Note: the PDK is modified. The flow below ran on ASAP7 with modified .lib files, in which the cells' delays, pin capacitances and power were randomly rescaled. The results are therefore not those of the original ASAP7. The other PDK files (.lef, .gds, wire RC) are unchanged.

### src/rtl/hazard_pkg.sv
// Shared types for the hazard/scoreboard unit: EX operand mux encoding and result-source codes.
package hazard_pkg;

    typedef enum logic [1:0] {
        FWD_RF  = 2'b00,
        FWD_WB  = 2'b01,
        FWD_MEM = 2'b10,
        FWD_LNG = 2'b11
    } fwd_sel_e;

    localparam logic [1:0] RES_SRC_LOAD = 2'b01;

endpackage

### src/rtl/fwd_select.sv
// Per-operand EX forwarding select; purely combinational, zero latency, no backpressure.
module fwd_select
    import hazard_pkg::*;
#(
    parameter int RW = 5
) (
    input  logic [RW-1:0] rs,
    input  logic [RW-1:0] mem_rd,
    input  logic          mem_reg_write,
    input  logic [RW-1:0] wb_rd,
    input  logic          wb_reg_write,
    input  logic          lng_done,
    input  logic [RW-1:0] lng_done_rd,
    output fwd_sel_e      sel
);

    // Youngest producer wins; x0 is hardwired so it is never forwarded.
    always_comb begin
        sel = FWD_RF;
        if (rs != '0) begin
            if (lng_done && (lng_done_rd == rs)) begin
                sel = FWD_LNG;
            end else if (mem_reg_write && (mem_rd == rs)) begin
                sel = FWD_MEM;
            end else if (wb_reg_write && (wb_rd == rs)) begin
                sel = FWD_WB;
            end
        end
    end

endmodule

### src/rtl/hazard_scoreboard.sv
// Pipeline hazard unit: load-use/scoreboard stalls, flushes, EX forwarding, stall-cycle counter.
// Stalls/flushes/forwarding are combinational (zero latency); scoreboard updates show the cycle after issue.
module hazard_scoreboard
    import hazard_pkg::*;
#(
    parameter int  NREGS   = 32,
    parameter int  NREAD   = 2,
    parameter int  MAX_OUT = 4,
    parameter int  PERF_W  = 16,
    localparam int RW      = $clog2(NREGS),
    localparam int OW      = $clog2(MAX_OUT + 1)
) (
    input  logic                clk,
    input  logic                reset_n,
    input  logic [NREAD*RW-1:0] de_rs,
    input  logic [RW-1:0]       de_rd,
    input  logic                de_reg_write,
    input  logic                de_long,
    input  logic [NREAD*RW-1:0] ex_rs,
    input  logic [RW-1:0]       ex_rd,
    input  logic [1:0]          ex_result_src,
    input  logic                ex_long,
    input  logic                ex_pc_src,
    input  logic [RW-1:0]       mem_rd,
    input  logic [RW-1:0]       wb_rd,
    input  logic                mem_reg_write,
    input  logic                wb_reg_write,
    input  logic                lng_done,
    input  logic [RW-1:0]       lng_done_rd,
    input  logic                stall_all,
    output logic                if_stall,
    output logic                de_stall,
    output logic                ex_stall,
    output logic                mem_stall,
    output logic                wb_stall,
    output logic                de_flush,
    output logic                ex_flush,
    output logic [NREAD*2-1:0]  ex_fwd,
    output logic [NREGS-1:0]    pending,
    output logic [OW-1:0]       out_cnt,
    output logic [PERF_W-1:0]   stall_cycles
);

    logic [NREGS-1:0]  pending_q, pending_d;
    logic [OW-1:0]     out_cnt_q, out_cnt_d;
    logic [PERF_W-1:0] stall_cycles_q, stall_cycles_d;

    logic [RW-1:0] de_rs_a [NREAD];
    fwd_sel_e      fwd_a   [NREAD];

    for (genvar g = 0; g < NREAD; g++) begin : g_op
        assign de_rs_a[g] = de_rs[g*RW +: RW];

        fwd_select #(.RW(RW)) u_fwd (
            .rs            (ex_rs[g*RW +: RW]),
            .mem_rd        (mem_rd),
            .mem_reg_write (mem_reg_write),
            .wb_rd         (wb_rd),
            .wb_reg_write  (wb_reg_write),
            .lng_done      (lng_done),
            .lng_done_rd   (lng_done_rd),
            .sel           (fwd_a[g])
        );

        assign ex_fwd[g*2 +: 2] = reset_n ? fwd_a[g] : FWD_RF;
    end

    logic src_hz, ldm_match, ldm_hazard, waw_hz, cap_hz, sb_hazard, any_hz, de_stall_raw;

    // A completing long op releases its readers the same cycle (its result is on the lng bus).
    always_comb begin
        src_hz    = 1'b0;
        ldm_match = 1'b0;
        for (int i = 0; i < NREAD; i++) begin
            if ((de_rs_a[i] != '0) && pending_q[de_rs_a[i]] &&
                !(lng_done && (lng_done_rd == de_rs_a[i]))) begin
                src_hz = 1'b1;
            end
            if (de_rs_a[i] == ex_rd) begin
                ldm_match = 1'b1;
            end
        end
    end

    assign ldm_hazard   = (ex_result_src == RES_SRC_LOAD) && !ex_long && (ex_rd != '0) && ldm_match;
    assign waw_hz       = de_reg_write && (de_rd != '0) && pending_q[de_rd];
    assign cap_hz       = de_long && (out_cnt_q == OW'(MAX_OUT)) && !lng_done;
    assign sb_hazard    = src_hz | waw_hz | cap_hz;
    assign any_hz       = ldm_hazard | sb_hazard;
    assign de_stall_raw = stall_all | any_hz;

    assign if_stall  = !reset_n | de_stall_raw;
    assign de_stall  = !reset_n | de_stall_raw;
    assign ex_stall  = !reset_n | stall_all;
    assign mem_stall = !reset_n | stall_all;
    assign wb_stall  = !reset_n | stall_all;
    assign de_flush  = !reset_n | ex_pc_src;
    assign ex_flush  = !reset_n | ex_pc_src | (any_hz & !stall_all);

    logic issue_vld, done_vld;

    // Stray completions (not pending, or nothing in flight) are dropped rather than corrupting the count.
    assign issue_vld = ex_long && !stall_all && (ex_rd != '0);
    assign done_vld  = lng_done && pending_q[lng_done_rd] && (out_cnt_q != '0);

    always_comb begin
        pending_d = pending_q;
        if (done_vld) begin
            pending_d[lng_done_rd] = 1'b0;
        end
        if (issue_vld) begin
            pending_d[ex_rd] = 1'b1;
        end
        pending_d[0] = 1'b0;

        out_cnt_d = out_cnt_q;
        if (issue_vld && !done_vld) begin
            out_cnt_d = out_cnt_q + OW'(1);
        end else if (!issue_vld && done_vld) begin
            out_cnt_d = out_cnt_q - OW'(1);
        end

        stall_cycles_d = stall_cycles_q;
        if (de_stall_raw && (stall_cycles_q != '1)) begin
            stall_cycles_d = stall_cycles_q + PERF_W'(1);
        end
    end

    always_ff @(posedge clk or negedge reset_n) begin
        if (!reset_n) begin
            pending_q      <= '0;
            out_cnt_q      <= '0;
            stall_cycles_q <= '0;
        end else begin
            pending_q      <= pending_d;
            out_cnt_q      <= out_cnt_d;
            stall_cycles_q <= stall_cycles_d;
        end
    end

    assign pending      = pending_q;
    assign out_cnt      = out_cnt_q;
    assign stall_cycles = stall_cycles_q;

    a_done_legal: assert property (@(posedge clk) disable iff (!reset_n)
        lng_done |-> (pending_q[lng_done_rd] && (out_cnt_q != '0)));

    a_no_same_reg: assert property (@(posedge clk) disable iff (!reset_n)
        !(issue_vld && lng_done && (lng_done_rd == ex_rd)));

endmodule

### config.mk
export PLATFORM = asap7
export DESIGN_NAME = hazard_scoreboard
export DESIGN_NICKNAME = d
export VERILOG_FILES = /design/src/rtl/hazard_pkg.sv /design/src/rtl/fwd_select.sv /design/src/rtl/hazard_scoreboard.sv
export SDC_FILE = /design/constraint.sdc
export NUM_CORES = 1
export LEC_CHECK = 0
export BUFFER_PORTS_ARGS = -buffer_cell BUFx4_ASAP7_75t_R
export CAP_MARGIN = 20
export CORE_ASPECT_RATIO = 1.25
export CORE_UTILIZATION = 57
export CORNER = TC
export DETAILED_ROUTE_END_ITERATION = 7
export GPL_TIMING_DRIVEN = 0
export PLACE_DENSITY = 0.84
export SYNTH_ARGS = -nofsm -noshare
export SYNTH_HDL_FRONTEND = slang
export SYNTH_SLANG_ARGS = --single-unit
export TC_NLDM_LIB_FILES = /design/modified/asap7sc7p5t_AO_RVT_TT_nldm_211120.lib /design/modified/asap7sc7p5t_INVBUF_RVT_TT_nldm_220122.lib /design/modified/asap7sc7p5t_OA_RVT_TT_nldm_211120.lib /design/modified/asap7sc7p5t_SIMPLE_RVT_TT_nldm_211120.lib /design/modified/asap7sc7p5t_SEQ_RVT_TT_nldm_220123.lib
### constraint.sdc
# times in ps, capacitances in fF
create_clock -name clk -period 440 [get_ports clk]
set_input_delay 22 -clock clk [delete_from_list [all_inputs] [get_ports clk]]
set_output_delay 22 -clock clk [all_outputs]
set_load 1 [all_outputs]
### asap7_excerpts/config.mk
# Some lines of asap7/config.mk
# A value set with ?= is a default, which the design's own settings replace.
export DONT_USE_CELLS          = *x1p*_ASAP7* *xp*_ASAP7*
export DONT_USE_CELLS          += SDF* ICG*
export PLACE_DENSITY ?= 0.60
export MIN_ROUTING_LAYER       ?= M2
export MIN_CLK_ROUTING_LAYER   ?= M4
export MAX_ROUTING_LAYER       ?= M7
### asap7_excerpts/tech.lef
# Some lines of asap7/lef/asap7_tech_1x_201209.lef
LAYER M2
  TYPE ROUTING ;
  DIRECTION HORIZONTAL ;
  WIDTH 0.018 ;
  PITCH 0.045 0.036 ;
END M2
LAYER M3
  TYPE ROUTING ;
  DIRECTION VERTICAL ;
  PITCH 0.036 ;
  WIDTH 0.018 ;
END M3
LAYER M4
  TYPE ROUTING ;
  DIRECTION HORIZONTAL ;
  PITCH 0.048 ;
  WIDTH 0.024 ;
END M4
LAYER M5
  TYPE ROUTING ;
  DIRECTION VERTICAL ;
  PITCH 0.048 ;
  WIDTH 0.024 ;
END M5
LAYER M6
  TYPE ROUTING ;
  DIRECTION HORIZONTAL ;
  PITCH 0.064 ;
  WIDTH 0.032 ;
END M6
LAYER M7
  TYPE ROUTING ;
  DIRECTION VERTICAL ;
  PITCH 0.064 ;
  WIDTH 0.032 ;
  TYPE ROUTING ;
  DIRECTION VERTICAL ;
END M7
# Some lines of asap7/lef/asap7sc7p5t_28_R_1x_220121a.lef
SITE asap7sc7p5t
  CLASS CORE ;
  SIZE 0.054 BY 0.270 ;
END asap7sc7p5t
### asap7_excerpts/setRC.tcl
# Some lines of asap7/setRC.tcl
# Resistance in kohm and capacitance in fF, per um of wire. Final timing uses extracted values instead.
set_layer_rc -layer M2 -resistance 4.62311E-02 -capacitance 1.84542E-01
set_layer_rc -layer M3 -resistance 3.63251E-02 -capacitance 1.53955E-01
set_layer_rc -layer M4 -resistance 2.03083E-02 -capacitance 1.89434E-01
set_layer_rc -layer M5 -resistance 1.93005E-02 -capacitance 1.71593E-01
set_layer_rc -layer M6 -resistance 1.18619E-02 -capacitance 1.76146E-01
set_layer_rc -layer M7 -resistance 1.25311E-02 -capacitance 1.47030E-01
set_wire_rc -signal -resistance 3.23151E-02 -capacitance 1.73323E-01
set_wire_rc -clock -resistance 5.13971E-02 -capacitance 1.44549E-01
### asap7_excerpts/modified/cells.lib
/* modified .lib: these are not the original PDK's values */
/* An excerpt, not the whole library; the values are the modified ones that the flow read. It holds,
   for a selection of cell families, the type with the most instances after synthesis of the first
   run. It also covers part of the worst setup path after layout of the first run. Some of that
   path's arcs have their delay table, with only the index points near the path's slews and loads.
   Further tables are examples, with their first few index points only. All files have the units and
   conditions of the first. Everything else is left out. */
/* /design/modified/asap7sc7p5t_AO_RVT_TT_nldm_211120.lib (modified) */
library (asap7sc7p5t_AO_RVT_TT_nldm_211120) {
  delay_model : table_lookup;
  capacitive_load_unit (1,ff);
  leakage_power_unit : "1pW";
  time_unit : "1ps";
  voltage_unit : "1V";
  input_threshold_pct_fall : 50;
  input_threshold_pct_rise : 50;
  nom_voltage : 0.7;
  output_threshold_pct_fall : 50;
  output_threshold_pct_rise : 50;
  slew_lower_threshold_pct_fall : 10;
  slew_lower_threshold_pct_rise : 10;
  slew_upper_threshold_pct_fall : 90;
  slew_upper_threshold_pct_rise : 90;
  lu_table_template (delay_template_7x7_x1) {
    variable_1 : input_net_transition;
    variable_2 : total_output_net_capacitance;
  }
  cell (AO21x1_ASAP7_75t_R) {
    area : 0.08748;
    leakage_power () {
      value : 154.093;
    }
    pin (Y) {
      direction : output;
      function : "(A1 * A2) + (B)";
      timing () {
        related_pin : "A2";
        timing_sense : positive_unate;
        timing_type : combinational;
        cell_fall (delay_template_7x7_x1) {
          index_1 ("5, 10, 20");
          index_2 ("1.44, 2.88");
          values ( \
            "15.3411, 19.0021", \
            "16.3387, 19.9269", \
            "18.4453, 22.0975" \
          );
        }
      }
    }
    pin (A1) {
      direction : input;
      capacitance : 0.567145;
    }
    pin (A2) {
      direction : input;
      capacitance : 0.58142;
    }
    pin (B) {
      direction : input;
      capacitance : 0.582152;
    }
  }
}
/* /design/modified/asap7sc7p5t_INVBUF_RVT_TT_nldm_220122.lib (modified) */
library (asap7sc7p5t_INVBUF_RVT_TT_nldm_211120) {
  lu_table_template (delay_template_7x7_x1) {
    variable_1 : input_net_transition;
    variable_2 : total_output_net_capacitance;
  }
  cell (BUFx2_ASAP7_75t_R) {
    area : 0.0729;
    leakage_power () {
      value : 197.818;
    }
    pin (Y) {
      direction : output;
      function : "A";
    }
    pin (A) {
      direction : input;
      capacitance : 0.544965;
    }
  }
  cell (BUFx3_ASAP7_75t_R) {
    area : 0.08748;
    pin (Y) {
      direction : output;
      function : "A";
      timing () {
        related_pin : "A";
        timing_sense : positive_unate;
        timing_type : combinational;
        cell_fall (delay_template_7x7_x1) {
          index_1 ("20, 40, 80");
          index_2 ("1.44, 2.88, 5.76");
          values ( \
            "28.1888, 31.0226, 35.8052", \
            "36.1326, 39.1137, 44.0549", \
            "47.1066, 50.3137, 55.5432" \
          );
        }
      }
    }
    pin (A) {
      direction : input;
      capacitance : 0.642182;
    }
  }
  cell (INVx1_ASAP7_75t_R) {
    area : 0.04374;
    leakage_power () {
      value : 61.3906;
    }
    pin (Y) {
      direction : output;
      function : "!A";
      timing () {
        related_pin : "A";
        timing_sense : negative_unate;
        timing_type : combinational;
        cell_fall (delay_template_7x7_x1) {
          index_1 ("40, 80");
          index_2 ("1.44, 2.88");
          values ( \
            "20.496, 28.2707", \
            "27.2756, 38.1761" \
          );
        }
      }
    }
    pin (A) {
      direction : input;
      capacitance : 0.508341;
    }
  }
}
/* /design/modified/asap7sc7p5t_OA_RVT_TT_nldm_211120.lib (modified) */
library (asap7sc7p5t_OA_RVT_TT_nldm_211120) {
  lu_table_template (delay_template_7x7_x1) {
    variable_1 : input_net_transition;
    variable_2 : total_output_net_capacitance;
  }
  power_lut_template (power_template_7x7_x1) {
    variable_1 : input_transition_time;
    variable_2 : total_output_net_capacitance;
  }
  cell (OA211x2_ASAP7_75t_R) {
    area : 0.11664;
    leakage_power () {
      value : 275.696;
    }
    pin (Y) {
      direction : output;
      function : "(A1 * B * C) + (A2 * B * C)";
      timing () {
        related_pin : "A2";
        timing_sense : positive_unate;
        timing_type : combinational;
        cell_fall (delay_template_7x7_x1) {
          index_1 ("5, 10, 20, 40, 80");
          index_2 ("1.44, 2.88");
          values ( \
            "23.0372, 25.9356", \
            "24.0075, 26.8973", \
            "26.1293, 29.0158", \
            "30.9914, 33.8422", \
            "38.9047, 41.9016" \
          );
        }
      }
      internal_power () {
        related_pin : "C";
        when : "(!A1 * A2 * B)";
        rise_power (power_template_7x7_x1) {
          index_1 ("5, 10");
          index_2 ("1.44, 2.88");
          values ( \
            "0.1861, 0.192213", \
            "0.184151, 0.190401" \
          );
        }
      }
    }
    pin (A1) {
      direction : input;
      capacitance : 0.375831;
    }
    pin (A2) {
      direction : input;
      capacitance : 0.398019;
    }
    pin (B) {
      direction : input;
      capacitance : 0.303235;
    }
    pin (C) {
      direction : input;
      capacitance : 0.31143;
    }
  }
}
/* /design/modified/asap7sc7p5t_SIMPLE_RVT_TT_nldm_211120.lib (modified) */
library (asap7sc7p5t_SIMPLE_RVT_TT_nldm_211120) {
  lu_table_template (delay_template_7x7_x1) {
    variable_1 : input_net_transition;
    variable_2 : total_output_net_capacitance;
  }
  power_lut_template (power_template_7x7_x1) {
    variable_1 : input_transition_time;
    variable_2 : total_output_net_capacitance;
  }
  cell (AND2x2_ASAP7_75t_R) {
    area : 0.08748;
    leakage_power () {
      value : 164.765;
    }
    pin (Y) {
      direction : output;
      function : "(A * B)";
    }
    pin (A) {
      direction : input;
      capacitance : 0.478493;
    }
    pin (B) {
      direction : input;
      capacitance : 0.521059;
    }
  }
  cell (AND3x1_ASAP7_75t_R) {
    area : 0.08748;
    pin (Y) {
      direction : output;
      function : "(A * B * C)";
      timing () {
        related_pin : "B";
        timing_sense : positive_unate;
        timing_type : combinational;
        cell_fall (delay_template_7x7_x1) {
          index_1 ("10, 20, 40");
          index_2 ("0.72, 1.44");
          values ( \
            "18.3233, 21.3184", \
            "22.1293, 25.1311", \
            "27.8507, 30.9628" \
          );
        }
      }
    }
    pin (A) {
      direction : input;
      capacitance : 0.583857;
    }
    pin (B) {
      direction : input;
      capacitance : 0.547485;
    }
    pin (C) {
      direction : input;
      capacitance : 0.546767;
    }
  }
  cell (NAND2x1_ASAP7_75t_R) {
    area : 0.08748;
    leakage_power () {
      value : 165.136;
    }
    pin (Y) {
      direction : output;
      function : "(!A) + (!B)";
      timing () {
        related_pin : "A";
        timing_sense : negative_unate;
        timing_type : combinational;
        cell_rise (delay_template_7x7_x1) {
          index_1 ("5, 10");
          index_2 ("0.72, 1.44");
          values ( \
            "11.5186, 14.8088", \
            "13.4227, 16.8209" \
          );
        }
      }
    }
    pin (A) {
      direction : input;
      capacitance : 0.861459;
    }
    pin (B) {
      direction : input;
      capacitance : 0.861588;
    }
  }
  cell (NOR2x1_ASAP7_75t_R) {
    area : 0.08748;
    leakage_power () {
      value : 140.327;
    }
    pin (Y) {
      direction : output;
      function : "(!A * !B)";
      timing () {
        related_pin : "A";
        timing_sense : negative_unate;
        timing_type : combinational;
        cell_rise (delay_template_7x7_x1) {
          index_1 ("5, 10");
          index_2 ("0.72, 1.44, 2.88");
          values ( \
            "7.31197, 9.52236, 13.8769", \
            "8.49657, 10.7244, 15.1015" \
          );
        }
      }
    }
    pin (A) {
      direction : input;
      capacitance : 0.730993;
    }
    pin (B) {
      direction : input;
      capacitance : 0.742541;
    }
  }
  cell (OR3x1_ASAP7_75t_R) {
    area : 0.08748;
    leakage_power () {
      value : 186.706;
    }
    pin (Y) {
      direction : output;
      function : "(A) + (B) + (C)";
    }
    pin (A) {
      direction : input;
      capacitance : 0.461377;
    }
    pin (B) {
      direction : input;
      capacitance : 0.431388;
    }
    pin (C) {
      direction : input;
      capacitance : 0.431611;
    }
  }
  cell (OR4x1_ASAP7_75t_R) {
    area : 0.10206;
    pin (Y) {
      direction : output;
      function : "(A) + (B) + (C) + (D)";
      timing () {
        related_pin : "C";
        timing_sense : positive_unate;
        timing_type : combinational;
        cell_fall (delay_template_7x7_x1) {
          index_1 ("5, 10");
          index_2 ("1.44, 2.88, 5.76");
          values ( \
            "36.834, 42.9209, 53.0721", \
            "37.8054, 43.8836, 54.0356" \
          );
        }
      }
    }
    pin (A) {
      direction : input;
      capacitance : 0.465016;
    }
    pin (B) {
      direction : input;
      capacitance : 0.430447;
    }
    pin (C) {
      direction : input;
      capacitance : 0.427266;
    }
    pin (D) {
      direction : input;
      capacitance : 0.442441;
    }
  }
  cell (TIEHIx1_ASAP7_75t_R) {
    area : 0.04374;
    leakage_power () {
      value : 1.5783;
    }
    pin (H) {
      direction : output;
      function : "1";
    }
  }
  cell (XNOR2x2_ASAP7_75t_R) {
    area : 0.16038;
    leakage_power () {
      value : 390.286;
    }
    pin (Y) {
      direction : output;
      function : "(A * B) + (!A * !B)";
      timing () {
        related_pin : "A";
        timing_sense : positive_unate;
        timing_type : combinational;
        when : "B";
        cell_rise (delay_template_7x7_x1) {
          index_1 ("5, 10");
          index_2 ("1.44, 2.88, 5.76");
          values ( \
            "27.7067, 32.3826, 40.4126", \
            "29.1675, 33.8428, 41.8744" \
          );
        }
      }
      internal_power () {
        related_pin : "B";
        when : "!A";
        rise_power (power_template_7x7_x1) {
          index_1 ("5, 10, 20");
          index_2 ("1.44, 2.88, 5.76");
          values ( \
            "0.337887, 0.343295, 0.348609", \
            "0.335155, 0.340339, 0.345459", \
            "0.331132, 0.336316, 0.341727" \
          );
        }
      }
    }
    pin (A) {
      direction : input;
      capacitance : 0.81703;
    }
    pin (B) {
      direction : input;
      capacitance : 0.789892;
    }
  }
}
/* /design/modified/asap7sc7p5t_SEQ_RVT_TT_nldm_220123.lib (modified) */
library (asap7sc7p5t_SEQ_RVT_TT_nldm_220123) {
  lu_table_template (delay_template_7x7) {
    variable_1 : input_net_transition;
    variable_2 : total_output_net_capacitance;
  }
  power_lut_template (passive_power_template_7x1) {
    variable_1 : input_transition_time;
  }
  cell (DFFASRHQNx1_ASAP7_75t_R) {
    area : 0.37908;
    leakage_power () {
      value : 542.483;
    }
    pin (QN) {
      direction : output;
      function : "IQN";
      timing () {
        related_pin : "CLK";
        timing_sense : non_unate;
        timing_type : rising_edge;
        cell_rise (delay_template_7x7) {
          index_1 ("20, 40");
          index_2 ("1.44, 2.88, 5.76, 11.52");
          values ( \
            "81.8858, 93.2249, 111.982, 144.3", \
            "89.2849, 100.638, 119.401, 151.686" \
          );
        }
      }
    }
    pin (CLK) {
      direction : input;
      capacitance : 0.444383;
      internal_power () {
        when : "(!D * !RESETN * !SETN * !QN)";
        rise_power (passive_power_template_7x1) {
          index_1 ("5, 10");
          values ( \
            "0.18691, 0.184876" \
          );
        }
      }
    }
    pin (D) {
      direction : input;
      capacitance : 0.539212;
    }
    pin (RESETN) {
      direction : input;
      capacitance : 0.710198;
    }
    pin (SETN) {
      direction : input;
      capacitance : 1.03627;
    }
    ff (IQN,IQNN) {
      clear : "!SETN";
      clocked_on : "CLK";
      next_state : "!D";
      preset : "!RESETN";
    }
  }
}
The following results are with the modified .lib, not the original.
### The excerpt's cells in the synthesized netlist of the first run

Instances and area
* INVx1: number 86, total area 3.762 um2
* AO21x1: number 56, total area 4.899 um2
* NAND2x1: number 54, total area 4.724 um2
* DFFASRHQNx1: number 50, total area 18.954 um2
* XNOR2x2: number 50, total area 8.019 um2
* OA211x2: number 45, total area 5.249 um2
* AND2x2: number 36, total area 3.149 um2
* OR3x1: number 27, total area 2.362 um2
* AND3x1: number 25, total area 2.187 um2
* BUFx2: number 22, total area 1.604 um2
* NOR2x1: number 12, total area 1.050 um2
* OR4x1: number 10, total area 1.021 um2
* BUFx3: number 3, total area 0.262 um2
* TIEHIx1: number 1, total area 0.044 um2
* types not in the excerpt (25): number 117, total area 14.799 um2
* all cells: number 594, total area 72.084 um2

### Cell delays on the worst setup path of the routed design of the first run

Loads are pin plus wire capacitance. Wire resistance can move a delay away from a plain table lookup.

* path kind: flip-flop to output port
* clock arrival at the launching flip-flop: 77.0 ps

Arc by arc
* DFFASRHQNx1: arc CLK to QN, edges rise to rise, input wire delay 0.0 ps, input transition 35.5 ps, load capacitance 3.95 fF, arc delay 105.6 ps, arrival at the output 182.6 ps
* INVx1: arc A to Y, edges rise to fall, input wire delay 0.6 ps, input transition 66.2 ps, load capacitance 2.84 fF, arc delay 34.2 ps, arrival at the output 217.5 ps
* OA211x2: arc A2 to Y, edges fall to fall, input wire delay 0.1 ps, input transition 39.8 ps, load capacitance 0.62 fF, arc delay 29.3 ps, arrival at the output 246.9 ps
* OR3x1: arc C to Y, edges fall to fall, input wire delay 0.0 ps, input transition 9.2 ps, load capacitance 0.62 fF, arc delay 26.1 ps, arrival at the output 273.1 ps
* AND3x1: arc B to Y, edges fall to fall, input wire delay 0.0 ps, input transition 10.5 ps, load capacitance 0.46 fF, arc delay 17.4 ps, arrival at the output 290.5 ps
* OA211x2: arc A2 to Y, edges fall to fall, input wire delay 0.0 ps, input transition 7.4 ps, load capacitance 0.96 fF, arc delay 22.5 ps, arrival at the output 313.1 ps
* OR4x1: arc C to Y, edges fall to fall, input wire delay 0.1 ps, input transition 10.0 ps, load capacitance 2.18 fF, arc delay 40.7 ps, arrival at the output 353.9 ps
* BUFx3: arc A to Y, edges fall to fall, input wire delay 0.5 ps, input transition 23.0 ps, load capacitance 2.10 fF, arc delay 30.6 ps, arrival at the output 385.1 ps
* AO21x1: arc A2 to Y, edges fall to fall, input wire delay 0.1 ps, input transition 12.5 ps, load capacitance 1.47 fF, arc delay 16.9 ps, arrival at the output 402.1 ps
* BUFx6f: arc A to Y, edges fall to fall, input wire delay 0.2 ps, input transition 10.7 ps, load capacitance 1.30 fF, arc delay 21.4 ps, arrival at the output 423.6 ps

* arrival: 423.7 ps
* required time: 418.0 ps
* setup slack: -5.7 ps

The following results are with the modified .lib, not the original.
==> flow_metrics.tcl, run 1 <==
set metrics [dict create \
    outcome "complete, but fails checks" \
    violations "negative setup slack" \
    ys_types 39 \
    synth.most_common_cell "INVx1" \
    timing.final.crit_period_ps 446 \
    firstDrtPassIters 6 \
    cap_violations 0 \
    drtAntennaViolNets 0 \
    hold_class "primary input to flip-flop" \
    grt.total_usage_pct 13.4 \
    r2r-end "stall_cycles[4]" \
    core_um2 124 \
    drt_iter0_drc 176 \
    die_y_um 14.6 \
    grt_overflow 0 \
    yosys_warnings 1 \
    crit_arrival_ps 424 \
    synthCells 594 \
    worstHoldStart "stall_all" \
    synth_flop_cell "DFFASRHQNx1" \
    yosysTopAreaCellShare_pct 26.3 \
    cp.required_ps 418 \
    holdPathStages 5 \
    setup_violations 1 \
    p_leak_uw 0.115 \
    synthTopCellsByArea "DFFASRHQNx1 26%, XNOR2x2 11%, OA211x2 7.3%, AO21x1 6.8%, NAND2x1 6.6%" \
    vias 6426 \
    fmax_ghz 2.24 \
    wl_per_cell_um 2.24 \
    path_max_fanout 4 \
    cts_tree "done" \
    timing.hold.ws_ps 4.55 \
    synth_common_cells "86 x INVx1, 56 x AO21x1, 54 x NAND2x1" \
    slew_viol_final 0 \
    p_total_uw 625 \
    critPathCaptureType "output pin" \
    skew_ps 5.25 \
    clkTransAtPathRegs_ps 37 \
    root_buffer "BUFx4" \
    ir_drop_mv 2.42 \
    hpwl_um 1550 \
    period_share_pct 101 \
    worst_slack_ps -5.73 \
    ff2ff_setup_slack_ps 7 \
    cts.sinks 50 \
    die_area_um2 176 \
    grt_max_degree 51 \
    power_density_nw_per_um2 6820 \
    path_class "flip-flop to output pin" \
    slew_headroom_pct 66.7 \
    worst_pin_slew_ps 106 \
    portBuffers 111 \
    synth_area_leader_cell "DFFASRHQNx1" \
    hold_violations 0 \
    die_x_um 12.1 \
    fin_nets 843 \
    grt_pass1_wl_um 3020 \
    clk_latency_ps 78 \
    multiInputGateArea_um2 46.2 \
    rsz0062_at_grt "yes" \
    layout-area-overhead-vs-synth_pct 27.1 \
    drc 0 \
    ys_ff_latch 50 \
    vias_per_cell 7.31 \
    h-tree-depth 2 \
    worstSetupStartpointType "flip-flop" \
    drive_above_1_share_pct 43.8 \
    grt_pass1_vias 6032 \
    initial_core_util_pct 58.1 \
    ff_latch_area_um2 19.0 \
    syn_area_um2 72.1 \
    io_pins 119 \
    avgSynthCellArea_um2 0.121 \
    async_reset_ff_share_pct 100 \
    rows 46 \
    drt-total-wl_um 1970 \
    yosysSeqAreaShare_pct 26.3 \
    place_ws_ps 26.9 \
    antenna_cells 0 \
    reg2reg_depth 11 \
    cts_made_buffers 5 \
    crit-reg2reg-launch "pending[29]" \
    gp_congestion 0.681 \
    fill_cells 676 \
    cts_buffer_depth 2 \
    whs_endpoint "stall_cycles[13]" \
]
[what timing repair did]
item	CTS	global route
hold buffers	14	1
hold endpoints to repair	83	4
setup buffers	7	5
pin swaps	2	6
setup endpoints to repair	2	4
[routing by layer]
metal | wire length (um) | vias to the layer above | GRT usage [%]
M3 | 1030 | 598 | 29.9
M4 | 244 | 97 | 2.82
M1 | - | 2356 | -
M5 | 91 | 0 | 4.32
M2 | 600 | 3375 | 27.7
M7 | 0 | - | 0
M6 | 0 | 0 | 0
[final cells by class]
| cell class | instances | area share [%] |
|---|---|---|
| Buffer | 30 | 3.18 |
| Tap cell | 92 | 2.93 |
| Tie cell | 51 | 2.44 |
| Timing Repair Buffer | 138 | 15.0 |
| Clock buffer | 6 | 0.748 |
| Clock inverter | 2 | 0.478 |
| Multi-Input combinational cell | 423 | 50.4 |
| Sequential cell | 50 | 20.7 |
| Inverter | 87 | 4.17 |
[placed cells by master, fill, tap and decap left out, drive strengths merged, types with 4 or more instances in the layout]
cell,n
AND2,36
AND3,27
AND4,12
AO21,56
AO32,6
AOI21,5
AOI22,4
AOI221,4
BUF,174
DFFASRHQN,50
INV,88
NAND2,54
NOR2,12
OA21,21
OA211,45
OAI21,27
OR2,4
OR3,27
OR4,10
TIEHI,50
XNOR2,55
XOR2,5
[where the power goes]
group	internal, uW	switching (uW)
combinational	194	165
clock	24.8	45.0
sequential	138	57.3
total	358	267
[worst max-delay path, stage by stage (launching register included)]
cell         delay, ps
DFFASRHQNx1        106
INVx1               34
OA211x2             29
OR3x1               26
AND3x1              17
OA211x2             23
OR4x1               41
BUFx3               31
AO21x1              17
BUFx6f              21
[kinds of logic after synthesis]
group	after synthesis	synth area share [%]
AOI/OAI and AO/OA	175	26.7
xor gates and xnor gates	60	13.5
buffers and inverters	119	9.55
DFF	50	26.3
other	2	0.121
and+or+nand+nor	188	23.8
[flip-flops by register name (all words and copies together) (netlist names)]
name,count
pending,31
stall_cycles,16
out_cnt,3
[stage by stage]
| stage | utilization [%] | instances | cell area, um2 | TNS (ps) |
|---|---|---|---|---|
| after floorplan | - | 643 | 74.2 | 0 |
| after global placement | 71.1 | 846 | 88.2 | 0 |
| after detailed placement | 71.1 | 846 | 88.2 | 0 |
| after CTS | 73.3 | 873 | 91.0 | -11.5 |
| after global routing | 73.8 | 879 | 91.6 | -15.1 |
| final | 73.8 | 879 | 91.6 | -5.73 |
[worst max path at each step]
stage | from | to | slack [ps] | depth (start not counted)
final | pending[29] | ex_flush | -6 | 9
after global routing | pending[25] | ex_flush | -15 | 9
after CTS | pending[19] | ex_flush | -12 | 9
after detailed placement | pending[21] | stall_cycles[4] | 27 | 10
after global placement | pending[21] | stall_cycles[4] | 28 | 10
after floorplan | pending[21] | stall_cycles[4] | 55 | 10
(Power assumes the default switching activity.)
==> run 2: changes to the inputs <==
--- a/config.mk
+++ b/config.mk
@@ -7,7 +7,7 @@
 export LEC_CHECK = 0
 export BUFFER_PORTS_ARGS = -buffer_cell BUFx4_ASAP7_75t_R
 export CAP_MARGIN = 20
-export CORE_ASPECT_RATIO = 1.25
+export CORE_ASPECT_RATIO = 0.5
 export CORE_UTILIZATION = 57
 export CORNER = TC
 export DETAILED_ROUTE_END_ITERATION = 7
The following results are with the modified .lib, not the original.
==> flow_metrics.tcl, run 2 (synthesized netlist as in run 1, its figures left out) <==
set metrics [dict create \
    outcome "complete, but fails checks" \
    violations "negative setup slack" \
    fmax_ghz 2.20 \
    period_share_pct 103 \
    path_max_fanout 5 \
    cts.sinks 50 \
    place_ws_ps 20.8 \
    rsz0062_at_grt "yes" \
    reg2reg_depth 12 \
    hpwl_um 1520 \
    firstDrtPassIters 4 \
    grt_overflow 0 \
    critPathBufInv 3 \
    clk_latency_ps 77 \
    gp_congestion 0.599 \
    use_m2_pct 31.3 \
    cp_common_cell "BUFx3" \
    vias_per_cell 7.71 \
    ff2ff_setup_slack_ps 0.6 \
    drc 0 \
    cap_violations 0 \
    path_class "flip-flop to output pin" \
    slew_headroom_pct 65.5 \
    skew_ps 5.23 \
    multiInputGateArea_um2 46.2 \
    crit_chain "BUFx3 > NAND2x1 > OA211x2 > OR3x1 > AOI22x1 > AOI221x1 > OR4x1 > BUFx3 > AO21x1 > BUFx6f" \
    grt_pass1_vias 5898 \
    grt.total_usage_pct 13.1 \
    grt_use_m4_pct 2.70 \
    grt_busiest_layer "M2" \
    p_total_uw 618 \
    portBuffers 111 \
    wl_per_cell_um 2.31 \
    ff_latch_area_um2 19.0 \
    antenna_cells 0 \
    fin_nets 841 \
    die_x_um 17.9 \
    vias 6503 \
    rows 29 \
    layout-area-overhead-vs-synth_pct 25.2 \
    critPathCaptureType "output pin" \
    root_buffer "BUFx4" \
    drt-total-wl_um 1950 \
    place_area_um2 87.2 \
    largest_register_ffs 31 \
    clkTransAtPathRegs_ps 36 \
    final_util_pct 72.6 \
    crit-reg2reg-launch "pending[21]" \
    power_density_nw_per_um2 6850 \
    hold_violations 0 \
    slew_viol_final 0 \
    cts_buffer_depth 2 \
    timing.final.crit_period_ps 455 \
    drtAntennaViolNets 0 \
    worstSetupStartpointType "flip-flop" \
    cp_slowest_stage_delay_ps 113 \
    cts_made_buffers 5 \
    fill_cells 685 \
    worst_slack_ps -15.0 \
    grt_max_degree 51 \
    use_m3_pct 26.5 \
    critPathSlowestCell "DFFASRHQNx1" \
    die_area_um2 178 \
    p_leak_uw 0.115 \
    design_area_um2 90.3 \
    cts_tree "done" \
    drt_iter0_drc 201 \
    hold_class "primary input to async pin" \
    die_y_um 9.95 \
    ir_drop_mv 2.64 \
    io_pins 119 \
    drive_above_1_share_pct 43.8 \
    crit_arrival_ps 433 \
    crit_family "flip-flops" \
    core_um2 124 \
    r2r-end "stall_cycles[4]" \
    initial_core_util_pct 58.0 \
    setup_violations 3 \
    cp.required_ps 418 \
    final_cell_mix "114 x BUFx4, 86 x INVx1, 56 x AO21x1" \
    worst_pin_slew_ps 110 \
    h-tree-depth 2 \
    final_common_cell "BUFx4" \
    grt_pass1_wl_um 2990 \
]
## run 2: power breakdown
part / total [uW] / internal (uW) / switching [uW]
Combinational: 349 / 190 / 160
Sequential: 198 / 138 / 59.7
Clock: 70.5 / 26.3 / 44.2
Total: 618 / 354 / 264
## run 2: timing repair
| action | in CTS | in global routing |
|---|---|---|
| setup buffers | 3 | 3 |
| hold endpoints to repair | 83 | 0 |
| endpoints found under the setup margin | 2 | 10 |
| gates cloned | 0 | 1 |
| pin swaps | 5 | 5 |
| hold buffers | 17 | 0 |
## run 2: layer usage
metal,wire length (um),vias up
M1,-,2353
M7,0,-
M2,688,3421
M6,0,0
M4,282,85
M3,921,642
M5,58,2
## run 2: final cells by class
| cell class | count | area share [%] |
|---|---|---|
| flip-flops and latches | 50 | 21.0 |
| plain buffers | 31 | 3.39 |
| clock buffers | 6 | 0.791 |
| multi-input cells | 423 | 51.2 |
| repair buffers | 135 | 14.8 |
| inverters | 87 | 4.23 |
| tie cells | 51 | 2.47 |
| well taps | 58 | 1.87 |
| clock inverters | 2 | 0.242 |
## run 2: worst register-to-register path: stages, from the launching register on
cell	delay (ps)
DFFASRHQNx1	113
BUFx3	41
NAND2x1	9
OA211x2	26
OR3x1	28
AOI22x1	12
AOI221x1	13
OR4x1	43
BUFx3	34
OA21x2	25
BUFx12f	27
NAND3x2	15
XNOR2x1	30
## run 2: worst max-delay path by stage
| stage | from | endpoint | slack [ps] | depth (start not counted) |
|---|---|---|---|---|
| 2_1_floorplan | pending[21] | stall_cycles[4] | 55 | 10 |
| 3_3_place_gp | pending[21] | stall_cycles[4] | 20 | 10 |
| 3_5_place_dp | pending[27] | stall_cycles[4] | 21 | 10 |
| 4_1_cts | pending[21] | if_stall | -15 | 10 |
| 5_1_grt | pending[21] | ex_flush | -22 | 10 |
| 6_report | pending[21] | ex_flush | -15 | 10 |
## run 2: metrics by stage
stage                     cells  hold slack (ps)  TNS (ps)
after global routing        843             2.15     -64.5
after global placement      812             49.4         0
final                       843             1.48     -35.2
after floorplan             643            -6.15         0
after detailed placement    812             55.7         0
after CTS                   839             3.19     -33.5
==> run 3: changes to the inputs <==
--- a/config.mk
+++ b/config.mk
@@ -5,14 +5,14 @@
 export SDC_FILE = /design/constraint.sdc
 export NUM_CORES = 1
 export LEC_CHECK = 0
-export BUFFER_PORTS_ARGS = -buffer_cell BUFx4_ASAP7_75t_R
 export CAP_MARGIN = 20
 export CORE_ASPECT_RATIO = 0.5
-export CORE_UTILIZATION = 57
+export CORE_UTILIZATION = 63
 export CORNER = TC
 export DETAILED_ROUTE_END_ITERATION = 7
+export DONT_BUFFER_PORTS = 1
 export GPL_TIMING_DRIVEN = 0
-export PLACE_DENSITY = 0.84
+export PLACE_DENSITY = 0.81
 export SYNTH_ARGS = -nofsm -noshare
 export SYNTH_HDL_FRONTEND = slang
 export SYNTH_SLANG_ARGS = --single-unit
The following results are with the modified .lib, not the original.
==> flow_metrics.tcl, run 3 (synthesized netlist as in run 1, its figures left out) <==
set metrics [dict create \
    largest_register_ffs 31 \
    die_area_um2 164 \
    grt_overflow 0 \
    h-tree-depth 2 \
    wl_m3_um 827 \
    p_clk_share_pct 13.5 \
    initial_core_util_pct 65.6 \
    drtAntennaViolNets 0 \
    routed-wl-m4_um 342 \
    skew_ps 5.06 \
    cp_slowest_stage_delay_ps 115 \
    grt.total_usage_pct 13.6 \
    cts_tree "done" \
    drive_above_1_share_pct 36.4 \
    antenna_cells 0 \
    slew_viol_final 0 \
    worstSetupStartpointType "flip-flop" \
    critPathCaptureType "output pin" \
    p_leak_uw 0.0947 \
    root_buffer "BUFx4" \
    critPathSlowestCell "DFFASRHQNx1" \
    drc 0 \
    wl_per_cell_um 2.47 \
    power_density_nw_per_um2 6790 \
    critPathBufInv 3 \
    final_cell_mix "86 x INVx1, 56 x AO21x1, 55 x BUFx2" \
    portBuffers 0 \
    final_common_cell "INVx1" \
    p_total_uw 545 \
    ir_drop_mv 2.21 \
    worst_slack_ps -21.3 \
    cap_violations 0 \
    fmax_ghz 2.17 \
    cts.sinks 50 \
    fin_nets 749 \
    worst_pin_slew_ps 102 \
    fill_cells 607 \
    crit_arrival_ps 439 \
    vias 6027 \
    slew_headroom_pct 68.2 \
    violations "negative setup slack" \
    drt_iter0_drc 129 \
    firstDrtPassIters 4 \
    clk_latency_ps 76 \
    gp_congestion 0.601 \
    crit_chain "INVx1 > OA211x2 > OR3x1 > OA31x2 > OA211x2 > OR4x1 > OR2x2 > BUFx6f > BUFx6f" \
    finalNonFillerCells 747 \
    switching_power_uw 243 \
    p_int_uw 302 \
    core_um2 110 \
    hold_violations 0 \
    hpwl_um 1450 \
    dp.cells 697 \
    grt_max_degree 51 \
    cp.required_ps 418 \
    crit_family "flip-flops" \
    rows 27 \
    clkTransAtPathRegs_ps 35 \
    grt_pass1_wl_um 2830 \
    wl_m2_um 613 \
    outcome "complete, but fails checks" \
    switching_share_pct 44.6 \
    rsz0062_at_grt "yes" \
    io_pins 119 \
    setup_violations 2 \
    die_y_um 9.56 \
    cts_made_buffers 5 \
    cts_buffer_depth 2 \
    power_frac_seq_pct 36.6 \
    timing.final.crit_period_ps 461 \
    grt_pass1_vias 5437 \
    pwr-share-comb_pct 50.0 \
    die_x_um 17.1 \
    drt-total-wl_um 1850 \
    layout-area-overhead-vs-synth_pct 11.4 \
    path_max_fanout 5 \
    hold_class "primary input to flip-flop" \
    final_util_pct 73.1 \
    path_class "flip-flop to output pin" \
    period_share_pct 105 \
    vias_per_cell 8.07 \
]
-- run 3: changes by cell type in the layout (fill, tap and decap cells not counted) --
cell,delta
INVx6,-1
BUFx4,-109
BUFx4f,-1
BUFx8,+2
BUFx2,+19
BUFx6f,-1
BUFx3,-1
-- run 3: routing by layer --
| layer | GRT usage [%] | part of all wire, % |
|---|---|---|
| M6 | 0 | 0 |
| M7 | 0 | 0 |
| M3 | 26.2 | 45 |
| M2 | 30.3 | 33 |
| M5 | 2.60 | 3.5 |
| M4 | 6.90 | 19 |
-- run 3: repair_timing --
item	CTS	global route
pin swaps	4	1
endpoints found under the hold margin	95	0
setup endpoints to repair	2	2
hold buffers	37	0
setup buffers	3	2
-- run 3: worst min-delay path, cell delays in order --
cell,delay (ps)
BUFx4f,24
AND3x1,37
AO21x1,15
OAI21x1,5
-- run 3: cell type report --
cell class              instances  area [um2]  share of cell area, %
inverters                      87        3.82                   4.76
plain buffers                  32        3.21                   3.99
multi-input cells             423        46.2                   57.5
flip-flops and latches         50        19.0                   23.6
clock buffers                   7       0.889                   1.11
tie cells                      51        2.23                   2.78
well taps                      54        1.57                   1.96
clock inverters                 1       0.102                  0.127
repair buffers                 42        3.34                   4.16
-- run 3: worst paths after layout --
| check | startpoint | endpoint | slack (ps) | cells after the start |
|---|---|---|---|---|
| worst max-delay path | pending[13] | if_stall | -21 | 9 |
| worst min-delay path | lng_done_rd[2] | pending[6] | 1 | 4 |
| worst max register to register | pending[13] | stall_cycles[4] | 16 | 10 |
| worst min register to register | stall_cycles[15] | stall_cycles[15] | 69 | 1 |
| max in group asynchronous | reset_n | out_cnt[2] | 391 | 4 |
| min in group asynchronous | reset_n | out_cnt[0] | 12 | 4 |
-- run 3: power by group through the flow --
stage | clock network (uW) | registers [uW] | logic (uW)
finish | 73.4 | 199 | 272
global placement | 0 | 199 | 249
CTS | 73.2 | 196 | 269
floorplan | 0 | 184 | 225
detailed placement | 0 | 200 | 253
global route | 76.7 | 201 | 287
-- run 3: metrics by stage --
step                      TNS (ps)  hold WS [ps]  setup WS (ps)  instance area (um2)
after floorplan                  0         -6.15           55.3                 74.2
after global placement           0         -5.63           16.7                 75.8
after detailed placement         0         -5.69           11.1                 75.8
after CTS                    -18.5         0.754          -18.5                 80.1
after global routing         -37.4         0.989          -29.5                 80.3
final                        -21.4          1.09          -21.3                 80.3
